### src/rtl/riscv_pkg.sv
// Shared fetch-stage types: FSM state encoding, base RV32I major opcodes, default reset PC.
package riscv_pkg;

   typedef enum logic [1:0] {
      S_REQ  = 2'd0,
      S_WAIT = 2'd1,
      S_KILL = 2'd2
   } fetch_state_t;

   localparam logic [6:0] OP_R      = 7'b0110011;
   localparam logic [6:0] OP_I      = 7'b0010011;
   localparam logic [6:0] OP_LOAD   = 7'b0000011;
   localparam logic [6:0] OP_STORE  = 7'b0100011;
   localparam logic [6:0] OP_BRANCH = 7'b1100011;
   localparam logic [6:0] OP_LUI    = 7'b0110111;
   localparam logic [6:0] OP_AUIPC  = 7'b0010111;
   localparam logic [6:0] OP_JAL    = 7'b1101111;
   localparam logic [6:0] OP_JALR   = 7'b1100111;

   localparam logic [31:0] DEFAULT_RESET_PC = 32'h0000_0000;

   function automatic logic opcode_known(input logic [6:0] op);
      case (op)
         OP_R, OP_I, OP_LOAD, OP_STORE, OP_BRANCH,
         OP_LUI, OP_AUIPC, OP_JAL, OP_JALR: return 1'b1;
         default:                           return 1'b0;
      endcase
   endfunction

endpackage

### src/rtl/fetch_unit_if.sv
// Bundle of the fetch stage's memory, decode and redirect signals.
// master = fetch unit side; slave = memory/decode/branch-resolution side.
interface fetch_unit_if #(
   parameter int DW = 32,
   parameter int AW = 32
);
   logic          imem_req_valid;
   logic          imem_req_ready;
   logic [AW-1:0] imem_addr;
   logic          imem_rsp_valid;
   logic [DW-1:0] imem_rdata;
   logic          inst_valid;
   logic          inst_ready;
   logic [DW-1:0] inst;
   logic [AW-1:0] inst_pc;
   logic [6:0]    opcode;
   logic [2:0]    func3;
   logic          func7_5;
   logic          redirect_valid;
   logic [AW-1:0] redirect_pc;
   logic          redirect_misaligned;

   modport master (
      output imem_req_valid, imem_addr,
      input  imem_req_ready, imem_rsp_valid, imem_rdata,
      output inst_valid, inst, inst_pc, opcode, func3, func7_5,
      input  inst_ready,
      input  redirect_valid, redirect_pc,
      output redirect_misaligned
   );

   modport slave (
      input  imem_req_valid, imem_addr,
      output imem_req_ready, imem_rsp_valid, imem_rdata,
      input  inst_valid, inst, inst_pc, opcode, func3, func7_5,
      output inst_ready,
      output redirect_valid, redirect_pc,
      input  redirect_misaligned
   );
endinterface

### src/rtl/fetch_out_buf.sv
// Single-entry valid/ready holding register for a fetched word and its PC.
// Flush wins over load, load wins over drain.
module fetch_out_buf #(
   parameter int DW = 32,
   parameter int AW = 32
) (
   input  logic          clk,
   input  logic          rst,
   input  logic          i_load,
   input  logic          i_flush,
   input  logic          i_ready,
   input  logic [DW-1:0] i_data,
   input  logic [AW-1:0] i_pc,
   output logic          o_valid,
   output logic [DW-1:0] o_data,
   output logic [AW-1:0] o_pc
);

   logic          r_valid;
   logic [DW-1:0] r_data;
   logic [AW-1:0] r_pc;

   always_ff @(posedge clk) begin
      if (rst) begin
         r_valid <= 1'b0;
         r_data  <= '0;
         r_pc    <= '0;
      end else if (i_flush) begin
         r_valid <= 1'b0;
      end else if (i_load) begin
         r_valid <= 1'b1;
         r_data  <= i_data;
         r_pc    <= i_pc;
      end else if (r_valid && i_ready) begin
         r_valid <= 1'b0;
      end
   end

   assign o_valid = r_valid;
   assign o_data  = r_data;
   assign o_pc    = r_pc;

endmodule

### src/rtl/fetch_unit.sv
// Instruction fetch: PC register, one-outstanding-request FSM toward imem, redirect handling,
// and a single-entry output buffer toward decode with opcode/func field slices.
module fetch_unit
   import riscv_pkg::*;
#(
   parameter int            DW       = 32,
   parameter int            AW       = 32,
   parameter logic [AW-1:0] RESET_PC = AW'(DEFAULT_RESET_PC)
) (
   input logic         clk,
   input logic         rst,
   fetch_unit_if.master fu
);

   fetch_state_t  r_state;
   fetch_state_t  w_state_nxt;
   logic [AW-1:0] r_pc;
   logic [AW-1:0] w_pc_nxt;
   logic [AW-1:0] w_pc_inc;
   logic [AW-1:0] w_redirect_pc;
   logic          r_misaligned;
   logic          w_req_valid;
   logic          w_req_fire;
   logic          w_load;
   logic          w_flush;
   logic          w_inst_valid;
   logic [DW-1:0] w_inst;
   logic [AW-1:0] w_inst_pc;

   // Only request when the buffer is empty or draining, so a response always finds a free slot.
   assign w_req_valid   = !rst && (r_state == S_REQ) && (!w_inst_valid || fu.inst_ready);
   assign w_req_fire    = w_req_valid && fu.imem_req_ready;
   assign w_pc_inc      = r_pc + AW'(4);
   assign w_redirect_pc = {fu.redirect_pc[AW-1:2], 2'b00};

   always_comb begin
      w_state_nxt = r_state;
      w_pc_nxt    = r_pc;
      w_load      = 1'b0;
      w_flush     = 1'b0;
      if (fu.redirect_valid) begin
         // A request to the old PC that is (or becomes) in flight must be drained in S_KILL.
         w_flush  = 1'b1;
         w_pc_nxt = w_redirect_pc;
         case (r_state)
            S_REQ:          w_state_nxt = w_req_fire ? S_KILL : S_REQ;
            S_WAIT, S_KILL: w_state_nxt = fu.imem_rsp_valid ? S_REQ : S_KILL;
            default:        w_state_nxt = S_REQ;
         endcase
      end else begin
         case (r_state)
            S_REQ: begin
               if (w_req_fire) w_state_nxt = S_WAIT;
            end
            S_WAIT: begin
               if (fu.imem_rsp_valid) begin
                  w_load      = 1'b1;
                  w_pc_nxt    = w_pc_inc;
                  w_state_nxt = S_REQ;
               end
            end
            S_KILL: begin
               if (fu.imem_rsp_valid) w_state_nxt = S_REQ;
            end
            default: w_state_nxt = S_REQ;
         endcase
      end
   end

   always_ff @(posedge clk) begin
      if (rst) begin
         r_state      <= S_REQ;
         r_pc         <= RESET_PC;
         r_misaligned <= 1'b0;
      end else begin
         r_state <= w_state_nxt;
         r_pc    <= w_pc_nxt;
         if (fu.redirect_valid) r_misaligned <= |fu.redirect_pc[1:0];
      end
   end

   // A response with no request outstanding is a memory protocol violation; it is ignored.
   always_ff @(posedge clk) begin
      if (!rst && r_state == S_REQ) assert (!fu.imem_rsp_valid);
   end

   fetch_out_buf #(
      .DW(DW),
      .AW(AW)
   ) u_out_buf (
      .clk     (clk),
      .rst     (rst),
      .i_load  (w_load),
      .i_flush (w_flush),
      .i_ready (fu.inst_ready),
      .i_data  (fu.imem_rdata),
      .i_pc    (r_pc),
      .o_valid (w_inst_valid),
      .o_data  (w_inst),
      .o_pc    (w_inst_pc)
   );

   assign fu.imem_req_valid      = w_req_valid;
   assign fu.imem_addr           = r_pc;
   assign fu.inst_valid          = w_inst_valid;
   assign fu.inst                = w_inst;
   assign fu.inst_pc             = w_inst_pc;
   assign fu.opcode              = w_inst[6:0];
   assign fu.func3               = w_inst[14:12];
   assign fu.func7_5             = w_inst[30];
   assign fu.redirect_misaligned = r_misaligned;

endmodule

### src/flat_wrapper.sv
// flat-port wrapper written by rule: the top's interface ports become plain ports
module fetch_unit_flat import riscv_pkg::*;
#(
   parameter int            DW       = 32,
   parameter int            AW       = 32,
   parameter logic [AW-1:0] RESET_PC = AW'(DEFAULT_RESET_PC)
)
  (clk, rst, fu_imem_req_valid, fu_imem_addr, fu_imem_req_ready, fu_imem_rsp_valid, fu_imem_rdata, fu_inst_valid, fu_inst, fu_inst_pc, fu_opcode, fu_func3, fu_func7_5, fu_inst_ready, fu_redirect_valid, fu_redirect_pc, fu_redirect_misaligned);
  fetch_unit_if #(.DW(DW), .AW(AW)) fu_i ();
  input logic clk;
  input logic rst;
  output wire logic [$bits(fu_i.imem_req_valid)-1:0] fu_imem_req_valid;
  output wire logic [$bits(fu_i.imem_addr)-1:0] fu_imem_addr;
  input wire logic [$bits(fu_i.imem_req_ready)-1:0] fu_imem_req_ready;
  input wire logic [$bits(fu_i.imem_rsp_valid)-1:0] fu_imem_rsp_valid;
  input wire logic [$bits(fu_i.imem_rdata)-1:0] fu_imem_rdata;
  output wire logic [$bits(fu_i.inst_valid)-1:0] fu_inst_valid;
  output wire logic [$bits(fu_i.inst)-1:0] fu_inst;
  output wire logic [$bits(fu_i.inst_pc)-1:0] fu_inst_pc;
  output wire logic [$bits(fu_i.opcode)-1:0] fu_opcode;
  output wire logic [$bits(fu_i.func3)-1:0] fu_func3;
  output wire logic [$bits(fu_i.func7_5)-1:0] fu_func7_5;
  input wire logic [$bits(fu_i.inst_ready)-1:0] fu_inst_ready;
  input wire logic [$bits(fu_i.redirect_valid)-1:0] fu_redirect_valid;
  input wire logic [$bits(fu_i.redirect_pc)-1:0] fu_redirect_pc;
  output wire logic [$bits(fu_i.redirect_misaligned)-1:0] fu_redirect_misaligned;
  assign fu_imem_req_valid = fu_i.imem_req_valid;
  assign fu_imem_addr = fu_i.imem_addr;
  assign fu_i.imem_req_ready = fu_imem_req_ready;
  assign fu_i.imem_rsp_valid = fu_imem_rsp_valid;
  assign fu_i.imem_rdata = fu_imem_rdata;
  assign fu_inst_valid = fu_i.inst_valid;
  assign fu_inst = fu_i.inst;
  assign fu_inst_pc = fu_i.inst_pc;
  assign fu_opcode = fu_i.opcode;
  assign fu_func3 = fu_i.func3;
  assign fu_func7_5 = fu_i.func7_5;
  assign fu_i.inst_ready = fu_inst_ready;
  assign fu_i.redirect_valid = fu_redirect_valid;
  assign fu_i.redirect_pc = fu_redirect_pc;
  assign fu_redirect_misaligned = fu_i.redirect_misaligned;
  fetch_unit #(.DW(DW), .AW(AW), .RESET_PC(RESET_PC)) u_core (.clk(clk), .rst(rst), .fu(fu_i));
endmodule
### config.mk
export PLATFORM = asap7
export DESIGN_NAME = fetch_unit_flat
export DESIGN_NICKNAME = d
export VERILOG_FILES = /design/src/rtl/riscv_pkg.sv /design/src/rtl/fetch_unit_if.sv /design/src/rtl/fetch_out_buf.sv /design/src/rtl/fetch_unit.sv /design/src/flat_wrapper.sv
export SDC_FILE = /design/constraint.sdc
export NUM_CORES = 1
export LEC_CHECK = 0
export BUFFER_PORTS_ARGS = -buffer_cell BUFx2_ASAP7_75t_R
export CAP_MARGIN = 20
export CELL_PAD_IN_SITES_DETAIL_PLACEMENT = 2
export CELL_PAD_IN_SITES_GLOBAL_PLACEMENT = 2
export CORE_ASPECT_RATIO = 0.7
export CORE_MARGIN = 1.5
export CORE_UTILIZATION = 31
export CORNER = TC
export CTS_CLUSTER_DIAMETER = 8
export DETAILED_ROUTE_END_ITERATION = 10
export GPL_TIMING_DRIVEN = 1
export PLACE_DENSITY_LB_ADDON = 0.15
export SYNTH_ARGS = -nofsm -noshare
export SYNTH_HDL_FRONTEND = slang
export SYNTH_SLANG_ARGS = --single-unit
### constraint.sdc
# times in ps, capacitances in fF
create_clock -name clk -period 353 [get_ports clk]
set_input_delay 17.65 -clock clk [delete_from_list [all_inputs] [get_ports clk]]
set_output_delay 17.65 -clock clk [all_outputs]
set_load 0.5 [all_outputs]
==> flow_metrics.env, run 1 <==
export IMPL_setup_viol=0
export IMPL_grt_pass1_wl_microns=3390
export IMPL_cts_tree="built"
export IMPL_synth_top_cell_by_area="DFFHQNx1"
export IMPL_portBuffers=175
export IMPL_critical_path_max_stage_delay_ps=67
export IMPL_worstHoldPathType="in2reg"
export IMPL_coreArea_sq_um=216
export IMPL_finalSetupTns_ps=0
export IMPL_routed_via_density=6.61
export IMPL_end_kind="register"
export IMPL_avgSynthCellArea_sq_um=0.121
export IMPL_finClkSkew_ps=4.70
export IMPL_powerDensity_nw_per_um2=7330
export IMPL_area_delta_synth_final_pct=35.4
export IMPL_ys_top_cells_by_count="103 x INVx1, 96 x DFFHQNx1, 70 x OA211x2"
export IMPL_via_count=6198
export IMPL_cts_buffers=9
export IMPL_die_area_sq_um=322
export IMPL_grt_pass1_vias=6312
export IMPL_synth_top_area_share_pct=40.6
export IMPL_synth_cells=570
export IMPL_finalMaxSlewViolations=0
export IMPL_max_freq_mhz=3110
export IMPL_m3RoutedLength_microns=1010
export IMPL_die_w_microns=20.8
export IMPL_finalCriticalPeriod_ps=321
export IMPL_fin_crit_sh_pct=91.0
export IMPL_die_height_microns=15.5
export IMPL_cts_num_sinks=96
export IMPL_m4WireLength_microns=164
export IMPL_crit_path_max_fanout=7
export IMPL_grt_max_degree=53
export IMPL_synth_most_common_cell="INVx1"
export IMPL_power_leakage_nw=93.7
export IMPL_drtIter0Drc=129
export IMPL_clock_path_buffers=2
export IMPL_cp_cell_sequence="OR5x1, OR3x1, BUFx3, OR5x1, XNOR2x1, AO21x1"
export IMPL_holdWs_ps=4.59
export IMPL_dr_pass1_iters=4
export IMPL_cp_num_buf_inv=1
export IMPL_clkSlewWorstSetupHoldPaths_ps=29
export IMPL_ys_seq_area_share_pct=40.6
export IMPL_clockRootBuffer="BUFx4"
export IMPL_ys_seq_elements=96
export IMPL_ioPinCount=180
export IMPL_wl_microns=2230
export IMPL_totalPowerFinal_mw=0.685
export IMPL_clock_latency_ps=68
export IMPL_start_kind="register"
export IMPL_track_usage_pct=8.27
export IMPL_synth_ff_type="DFFHQNx1"
export IMPL_globalplace_congestion=0.545
export IMPL_maxCapViolCount=0
export IMPL_outcome="complete, no violations"
export IMPL_syn_area_sq_um=69.0
export IMPL_dpl_hpwl_microns=1610
export IMPL_post_cts_setup_buffers=0
export IMPL_critPathSlowestCell="OR5x1"
export IMPL_relSlewSlack_pct=59.7
export IMPL_antennaDiodeCount=0
export IMPL_hold_viol=0
export IMPL_fin_nets=912
export IMPL_htreeDepth=3
export IMPL_cp_top_family="simple AND/OR/NAND/NOR gates"
export IMPL_async_reset_ff_share_pct=0
export IMPL_wirelength_m2_microns=952
export IMPL_cp_required_ps=417
export IMPL_drc=0
export IMPL_crit_top_cell="OR5x1"
export IMPL_irDropWorstVdd_mv=2.48
export IMPL_cts_resized=0
export IMPL_overflow=0
export IMPL_drive_gt1_share_pct=59.1
export IMPL_grt_setup_unrepaired="no"
export IMPL_synth_cell_types=29
export IMPL_ys_warn_count=1
export IMPL_ant_nets=0
export IMPL_crit_type="reg2reg"
export IMPL_wl_per_cell_microns=2.38
export IMPL_cp_arrival_ps=385
export IMPL_start_util_pct=31.9
export IMPL_synth_area_leaders="DFFHQNx1 41%, OA211x2 12%, OR2x2 7.0%"
export IMPL_fp_row_count=45
export IMPL_tightestPinTransition_ps=129
## layout make-up
type                    count  area, sq um
clock inverters             3        0.496
inverters                 103         4.52
repair buffers            315         23.4
clock buffers              13         2.07
fillers                  1478          122
multi-input cells         313         32.1
tie cells                   4        0.175
well taps                  90         2.62
flip-flops and latches     96         28.0
## routing by layer
| metal | GRT usage, % | up-vias | share of wire (%) |
|---|---|---|---|
| M1 | - | 2419 | - |
| M2 | 18.9 | 3388 | 43 |
| M3 | 15.9 | 288 | 45 |
| M4 | 3.03 | 103 | 7.4 |
| M5 | 2.38 | 0 | 4.3 |
| M6 | 0 | 0 | 0 |
| M7 | 0 | - | 0 |
## tightest hold or removal path, stage by stage
cell,delay [ps]
BUFx2,15
BUFx2,17
AND2x2,17
OA21x2,22
## metrics by stage
stage / cell area, sq um / util [%] / instances / setup WS (ps)
final: 93.4 / 43.3 / 937 / 31.8
after global routing: 93.4 / 43.3 / 937 / 23.2
after CTS: 93.3 / 43.2 / 936 / 33.3
after detailed placement: 82.2 / 38.1 / 803 / 32.7
after global placement: 82.2 / 38.1 / 803 / 37.4
after floorplan: 69.1 / - / 573 / 54.3
## power breakdown
| group | switching (mW) | internal (mW) |
|---|---|---|
| clock network | 0.119 | 0.122 |
| logic | 0.0438 | 0.0606 |
| registers | 0.00854 | 0.331 |
## cell usage in the layout (no fill, tap or decap)
| master | instances |
|---|---|
| BUFx24 | 2 |
| BUFx4 | 9 |
| OR5x1 | 9 |
| BUFx3 | 20 |
| AOI21x1 | 4 |
| INVx1 | 102 |
| INVx5 | 1 |
| AO221x1 | 6 |
| OA211x2 | 70 |
| AND2x2 | 19 |
| INVx3 | 1 |
| OR3x1 | 25 |
| OAI21x1 | 7 |
| AND3x1 | 17 |
| CKINVDCx5p33 | 1 |
| AND4x1 | 4 |
| BUFx10 | 1 |
| AOI22x1 | 1 |
| XNOR2x1 | 2 |
| OR2x2 | 55 |
| OAI22x1 | 1 |
| NOR2x1 | 14 |
| XNOR2x2 | 7 |
| AO21x1 | 9 |
| NOR3x1 | 2 |
| INVx2 | 1 |
| DFFHQNx1 | 96 |
| BUFx2 | 294 |
| BUFx6f | 2 |
| TIELOx1 | 4 |
| OR4x1 | 17 |
| AND5x1 | 2 |
| AOI211x1 | 1 |
| NAND2x1 | 20 |
| OA21x2 | 17 |
| AO32x1 | 3 |
| OR4x2 | 1 |
## final timing paths
| path | from | endpoint | slack, ps | cells past startpoint |
|---|---|---|---|---|
| min reg2reg | u_core.u_out_buf.o_pc[15] | u_core.u_out_buf.o_pc[15] | 59 | 1 |
| max | u_core.fu.imem_addr[8] | u_core.fu.imem_addr[20] | 32 | 6 |
| min | fu_redirect_pc[6] | u_core.fu.imem_addr[6] | 5 | 4 |
| max reg2reg | u_core.fu.imem_addr[8] | u_core.fu.imem_addr[20] | 32 | 6 |
## repair_timing
action | 4_1_cts | 5_1_grt
hold buffers | 117 | 1
setup endpoints to repair | 0 | 0
hold endpoints to repair | 67 | 1
## flip-flops by register name, summed over array words and instances (netlist names)
| name | flops |
|---|---|
| u_core.fu.imem_addr | 30 |
| u_core.fu.redirect_misaligned | 1 |
| u_core.r_state | 2 |
| u_core.u_out_buf.o_data | 32 |
| u_core.u_out_buf.o_pc | 30 |
| u_core.u_out_buf.o_valid | 1 |
## kinds of logic after synthesis
| family | count (synthesis) | synth area share, % |
|---|---|---|
| AND/OR/NAND/NOR | 185 | 24.6 |
| other | 1 | 0.0634 |
| flip-flops | 96 | 40.6 |
| XOR/XNOR | 9 | 2.14 |
| AO/OA/AOI/OAI | 119 | 19.8 |
| buffers and inverters | 160 | 12.8 |
Note: power is estimated with default switching activity, not from simulation.
==> inputs of run 2 (changes only) <==
--- a/config.mk
+++ b/config.mk
@@ -5,16 +5,16 @@
 export SDC_FILE = /design/constraint.sdc
 export NUM_CORES = 1
 export LEC_CHECK = 0
-export BUFFER_PORTS_ARGS = -buffer_cell BUFx2_ASAP7_75t_R
 export CAP_MARGIN = 20
 export CELL_PAD_IN_SITES_DETAIL_PLACEMENT = 2
 export CELL_PAD_IN_SITES_GLOBAL_PLACEMENT = 2
 export CORE_ASPECT_RATIO = 0.7
 export CORE_MARGIN = 1.5
-export CORE_UTILIZATION = 31
+export CORE_UTILIZATION = 38
 export CORNER = TC
 export CTS_CLUSTER_DIAMETER = 8
 export DETAILED_ROUTE_END_ITERATION = 10
+export DONT_BUFFER_PORTS = 1
 export GPL_TIMING_DRIVEN = 1
 export PLACE_DENSITY_LB_ADDON = 0.15
 export SYNTH_ARGS = -nofsm -noshare
==> flow_metrics.env, run 2 (same netlist as run 1, synthesis figures left out) <==
export IMPL_finalCriticalPeriod_ps=344
export IMPL_die_height_microns=14.3
export IMPL_clock_latency_ps=67
export IMPL_portBuffers=0
export IMPL_antennaDiodeCount=0
export IMPL_maxCapViolCount=0
export IMPL_p_comb_share_pct=14.5
export IMPL_power_leakage_nw=81.9
export IMPL_totalPowerFinal_mw=0.618
export IMPL_die_w_microns=19.1
export IMPL_cts_num_sinks=96
export IMPL_routed_via_density=7.28
export IMPL_wl_microns=2220
export IMPL_placed_cells=615
export IMPL_fin_crit_sh_pct=97.4
export IMPL_critical_path_max_stage_delay_ps=69
export IMPL_critPathSlowestCell="OR5x1"
export IMPL_fillers=1248
export IMPL_p_clk_share_pct=30.5
export IMPL_grt_setup_unrepaired="no"
export IMPL_coreArea_sq_um=178
export IMPL_fp_row_count=41
export IMPL_htreeDepth=3
export IMPL_crit_path_max_fanout=7
export IMPL_ff2ff_setup_slack_ps=9
export IMPL_dpl_hpwl_microns=1410
export IMPL_fin_nets=799
export IMPL_switching_share_pct=25.9
export IMPL_drc=0
export IMPL_grt_pass1_wl_microns=3130
export IMPL_holdWs_ps=3.72
export IMPL_die_area_sq_um=273
export IMPL_ioPinCount=180
export IMPL_start_util_pct=38.8
export IMPL_setup_viol=0
export IMPL_p_switching_mw=0.160
export IMPL_finalInstanceArea_sq_um=84.2
export IMPL_wl_per_cell_microns=2.73
export IMPL_cts_buffers=9
export IMPL_finalSetupTns_ps=0
export IMPL_drtIter0Drc=145
export IMPL_clkSlewWorstSetupHoldPaths_ps=27
export IMPL_start_kind="register"
export IMPL_hold_buffers=127
export IMPL_cts_resized=0
export IMPL_drive_gt1_share_pct=52.8
export IMPL_cp_num_buf_inv=2
export IMPL_internal_power_mw=0.458
export IMPL_ant_nets=0
export IMPL_cp_arrival_ps=408
export IMPL_crit_type="reg2reg"
export IMPL_grt_max_degree=50
export IMPL_dr_pass1_iters=3
export IMPL_m4WireLength_microns=232
export IMPL_finalWorstSetupSlack_ps=9.20
export IMPL_finalMaxSlewViolations=0
export IMPL_cp_required_ps=417
export IMPL_crit_top_cell="OR5x1"
export IMPL_finClkSkew_ps=5.20
export IMPL_placed_cell_area_sq_um=68.8
export IMPL_pre_cts_ws_ps=32.0
export IMPL_relSlewSlack_pct=46.9
export IMPL_final_common_cell="BUFx2"
export IMPL_clock_path_buffers=2
export IMPL_globalplace_congestion=0.546
export IMPL_outcome="complete, no violations"
export IMPL_fin_util_pct=47.4
export IMPL_tightestPinTransition_ps=170
export IMPL_overflow=0
export IMPL_grt_pass1_vias=5525
export IMPL_seq_power_share_pct=55.0
export IMPL_track_usage_pct=9.01
export IMPL_powerDensity_nw_per_um2=7340
export IMPL_top_layer="M5"
export IMPL_largest_reg_flops=32
export IMPL_max_freq_mhz=2910
export IMPL_irDropWorstVdd_mv=3.42
export IMPL_area_delta_synth_final_pct=22.1
export IMPL_end_kind="register"
export IMPL_post_cts_setup_buffers=0
export IMPL_cts_tree="built"
export IMPL_hold_viol=0
export IMPL_m3RoutedLength_microns=997
export IMPL_clockRootBuffer="BUFx4"
export IMPL_via_count=5936
export IMPL_worstHoldPathType="in2reg"
export IMPL_cp_cell_sequence="OR5x1, OR3x1, BUFx3, OR5x1, XNOR2x1, AO21x1, BUFx2"
export IMPL_cp_top_family="simple AND/OR/NAND/NOR gates"
export IMPL_mostFrequentLayoutCells="186 x BUFx2, 102 x INVx1, 96 x DFFHQNx1, 70 x OA211x2, 55 x OR2x2"
export IMPL_final_cells=815
export IMPL_wirelength_m2_microns=887
==> run 2: changes by cell type in the layout (fill, tap and decap cells not counted), sizes merged <==
cell  previous run  this run
BUF            328       214
==> run 2: worst paths after layout <==
path / endpoint / cells past startpoint / startpoint
max: u_core.fu.imem_addr[20] / 7 / u_core.fu.imem_addr[9]
min: u_core.fu.imem_addr[2] / 4 / fu_redirect_pc[2]
max reg2reg: u_core.fu.imem_addr[20] / 7 / u_core.fu.imem_addr[9]
min reg2reg: u_core.u_out_buf.o_pc[15] / 1 / u_core.u_out_buf.o_pc[15]
==> run 2: area by class of cell <==
cell class | count | area (sq um) | share of cell area (%)
tie cells | 4 | 0.175 | 0.208
repair buffers | 202 | 15.1 | 17.9
multi-input cells | 313 | 32.1 | 38.2
well taps | 82 | 2.39 | 2.84
clock buffers | 12 | 1.40 | 1.66
flip-flops and latches | 96 | 28.0 | 33.3
clock inverters | 3 | 0.496 | 0.589
inverters | 103 | 4.52 | 5.37
==> run 2: power groups by stage <==
stage	Sequential, mW	Clock (mW)	Combinational (mW)
after floorplan	0.352	0	0.0510
after global placement	0.353	0	0.0534
after detailed placement	0.354	0	0.0540
after CTS	0.340	0.193	0.0775
after global routing	0.340	0.201	0.0943
final	0.340	0.189	0.0895
==> run 2: layer usage <==
layer,global-route usage [%],up-vias
M3,16.6,368
M4,4.55,104
M1,-,2193
M6,0,0
M5,2.77,0
M2,20.3,3271
M7,0,-
==> run 2: worst register-to-register path: stages, from the launching register on <==
cell and delay [ps]:
DFFHQNx1 66, OR5x1 69, OR3x1 53, BUFx3 34, OR5x1 55, XNOR2x1 24, AO21x1 22, BUFx2 20
==> inputs of run 3 (changes only) <==
--- a/config.mk
+++ b/config.mk
@@ -19,4 +19,6 @@
 export PLACE_DENSITY_LB_ADDON = 0.15
 export SYNTH_ARGS = -nofsm -noshare
 export SYNTH_HDL_FRONTEND = slang
+export SYNTH_HIERARCHICAL = 1
+export SYNTH_MINIMUM_KEEP_SIZE = 0
 export SYNTH_SLANG_ARGS = --single-unit
==> flow_metrics.env, run 3 <==
export IMPL_synth_ff_type="DFFHQNx1"
export IMPL_start_util_pct=38.8
export IMPL_finalSetupTns_ps=0
export IMPL_setup_viol=0
export IMPL_crit_type="reg2reg"
export IMPL_ys_top_cells_by_count="110 x INVx1, 98 x DFFHQNx1, 97 x OR3x1"
export IMPL_finalMaxSlewViolations=0
export IMPL_totalPowerFinal_mw=0.622
export IMPL_area_delta_synth_final_pct=16.7
export IMPL_p_comb_share_pct=12.2
export IMPL_internal_power_mw=0.459
export IMPL_grt_setup_unrepaired="no"
export IMPL_holdWs_ps=3.05
export IMPL_finalInstanceArea_sq_um=84.3
export IMPL_switching_share_pct=26.1
export IMPL_crit_path_max_fanout=13
export IMPL_tightestPinTransition_ps=194
export IMPL_hold_viol=0
export IMPL_clockRootBuffer="BUFx4"
export IMPL_fin_crit_sh_pct=93.7
export IMPL_routed_via_density=7.53
export IMPL_grt_pass1_wl_microns=3330
export IMPL_clkSlewWorstSetupHoldPaths_ps=31
export IMPL_wl_per_cell_microns=2.86
export IMPL_worstHoldPathType="in2reg"
export IMPL_avgSynthCellArea_sq_um=0.122
export IMPL_irDropWorstVdd_mv=5.00
export IMPL_ys_warn_count=34
export IMPL_seq_power_share_pct=55.4
export IMPL_synth_cell_types=33
export IMPL_final_cells=811
export IMPL_use_m3_pct=17.5
export IMPL_track_usage_pct=9.20
export IMPL_coreArea_sq_um=186
export IMPL_htreeDepth=3
export IMPL_top_usage_layer="M2"
export IMPL_drtIter0Drc=222
export IMPL_async_reset_ff_share_pct=0
export IMPL_finClkSkew_ps=4.70
export IMPL_mostFrequentLayoutCells="162 x BUFx2, 110 x INVx1, 98 x DFFHQNx1, 97 x OR3x1, 68 x OA211x2"
export IMPL_drive_gt1_share_pct=41.4
export IMPL_start_kind="register"
export IMPL_globalplace_congestion=0.532
export IMPL_placed_cells=634
export IMPL_ant_nets=0
export IMPL_post_cts_setup_buffers=0
export IMPL_grt_use_m2_pct=20.7
export IMPL_maxCapViolCount=0
export IMPL_syn_area_sq_um=72.3
export IMPL_synth_most_common_cell="INVx1"
export IMPL_via_count=6108
export IMPL_synth_top_cell_by_area="DFFHQNx1"
export IMPL_clock_path_buffers=2
export IMPL_portBuffers=0
export IMPL_p_clk_share_pct=32.3
export IMPL_cp_arrival_ps=386
export IMPL_fp_row_count=42
export IMPL_cts_tree="built"
export IMPL_cts_buffers=9
export IMPL_antennaDiodeCount=0
export IMPL_power_leakage_nw=78.0
export IMPL_max_freq_mhz=3020
export IMPL_ioPinCount=180
export IMPL_grt_pass1_vias=5786
export IMPL_dpl_hpwl_microns=1460
export IMPL_placed_cell_area_sq_um=70.5
export IMPL_drc=0
export IMPL_end_kind="register"
export IMPL_ys_seq_elements=98
export IMPL_powerDensity_nw_per_um2=7380
export IMPL_outcome="complete, no violations"
export IMPL_overflow=0
export IMPL_synth_cells=594
export IMPL_fin_nets=792
export IMPL_relSlewSlack_pct=39.5
export IMPL_grt_max_degree=76
export IMPL_die_height_microns=14.5
export IMPL_synth_area_leaders="DFFHQNx1 40%, OR3x1 12%, OA211x2 11%"
export IMPL_synth_top_area_share_pct=39.5
export IMPL_die_area_sq_um=283
export IMPL_ys_seq_area_share_pct=39.5
export IMPL_cp_required_ps=409
export IMPL_m4_usage_pct=4.28
export IMPL_wl_microns=2320
export IMPL_dr_pass1_iters=4
export IMPL_clock_latency_ps=67
export IMPL_cts_num_sinks=98
export IMPL_p_switching_mw=0.162
export IMPL_final_common_cell="BUFx2"
export IMPL_die_w_microns=19.5
export IMPL_finalCriticalPeriod_ps=331
-- run 3: kinds of logic after synthesis --
group,after synthesis,synth area share [%]
flops,98,39.5
buf+inv,168,14.0
other cells,1,0.0605
simple gates,198,25.3
xor+xnor,6,1.35
compound gates,123,19.8
-- run 3: final timing paths --
path	start	end	slack, ps	depth (start not counted)
setup / recovery	u_core/fu.imem_addr[2]	u_core/fu.imem_addr[21]	22	6
setup reg to reg	u_core/fu.imem_addr[2]	u_core/fu.imem_addr[21]	22	6
hold / removal	rst	u_core/u_out_buf/o_pc[27]	3	2
hold reg to reg	u_core/u_out_buf/o_pc[27]	u_core/u_out_buf/o_pc[27]	77	2
-- run 3: routing by layer --
metal	routed length, microns	vias up
M7	0	-
M6	0	0
M5	100	2
M4	209	113
M3	1060	390
M2	947	3315
M1	-	2288
-- run 3: stage by stage --
stage                     setup slack, ps  util [%]
after floorplan                      65.7         -
after global placement               33.1      37.9
after detailed placement             28.5      37.9
after CTS                            7.66      44.1
after global routing                 13.9      45.3
final                                22.1      45.3
-- run 3: power by group through the flow --
stage	Clock (mW)	Combinational, mW	Sequential [mW]
after detailed placement	0	0.0461	0.359
after global placement	0	0.0457	0.359
after floorplan	0	0.0497	0.358
after CTS	0.205	0.0709	0.345
final	0.201	0.0760	0.345
after global routing	0.215	0.0804	0.345
-- run 3: what timing repair did --
item | 4_1_cts | 5_1_grt
endpoints found under the hold margin | 75 | 24
resized for setup | 0 | 1
endpoints found under the setup margin | 0 | 1
hold buffers | 131 | 30
-- run 3: layout make-up --
type | count | area, sq um
Clock buffer | 11 | 1.43
Clock inverter | 5 | 0.612
Fill cell | 1283 | 102
Inverter | 111 | 4.90
Multi-Input combinational cell | 327 | 33.6
Sequential cell | 98 | 28.6
Tap cell | 84 | 2.45
Tie cell | 4 | 0.175
Timing Repair Buffer | 171 | 12.6
-- run 3: critical path, stage by stage (launching register included) --
cell,delay (ps)
DFFHQNx1,71
OR3x2,50
OR4x2,68
OR2x2,38
OR5x1,51
NAND3x1,18
BUFx2,21
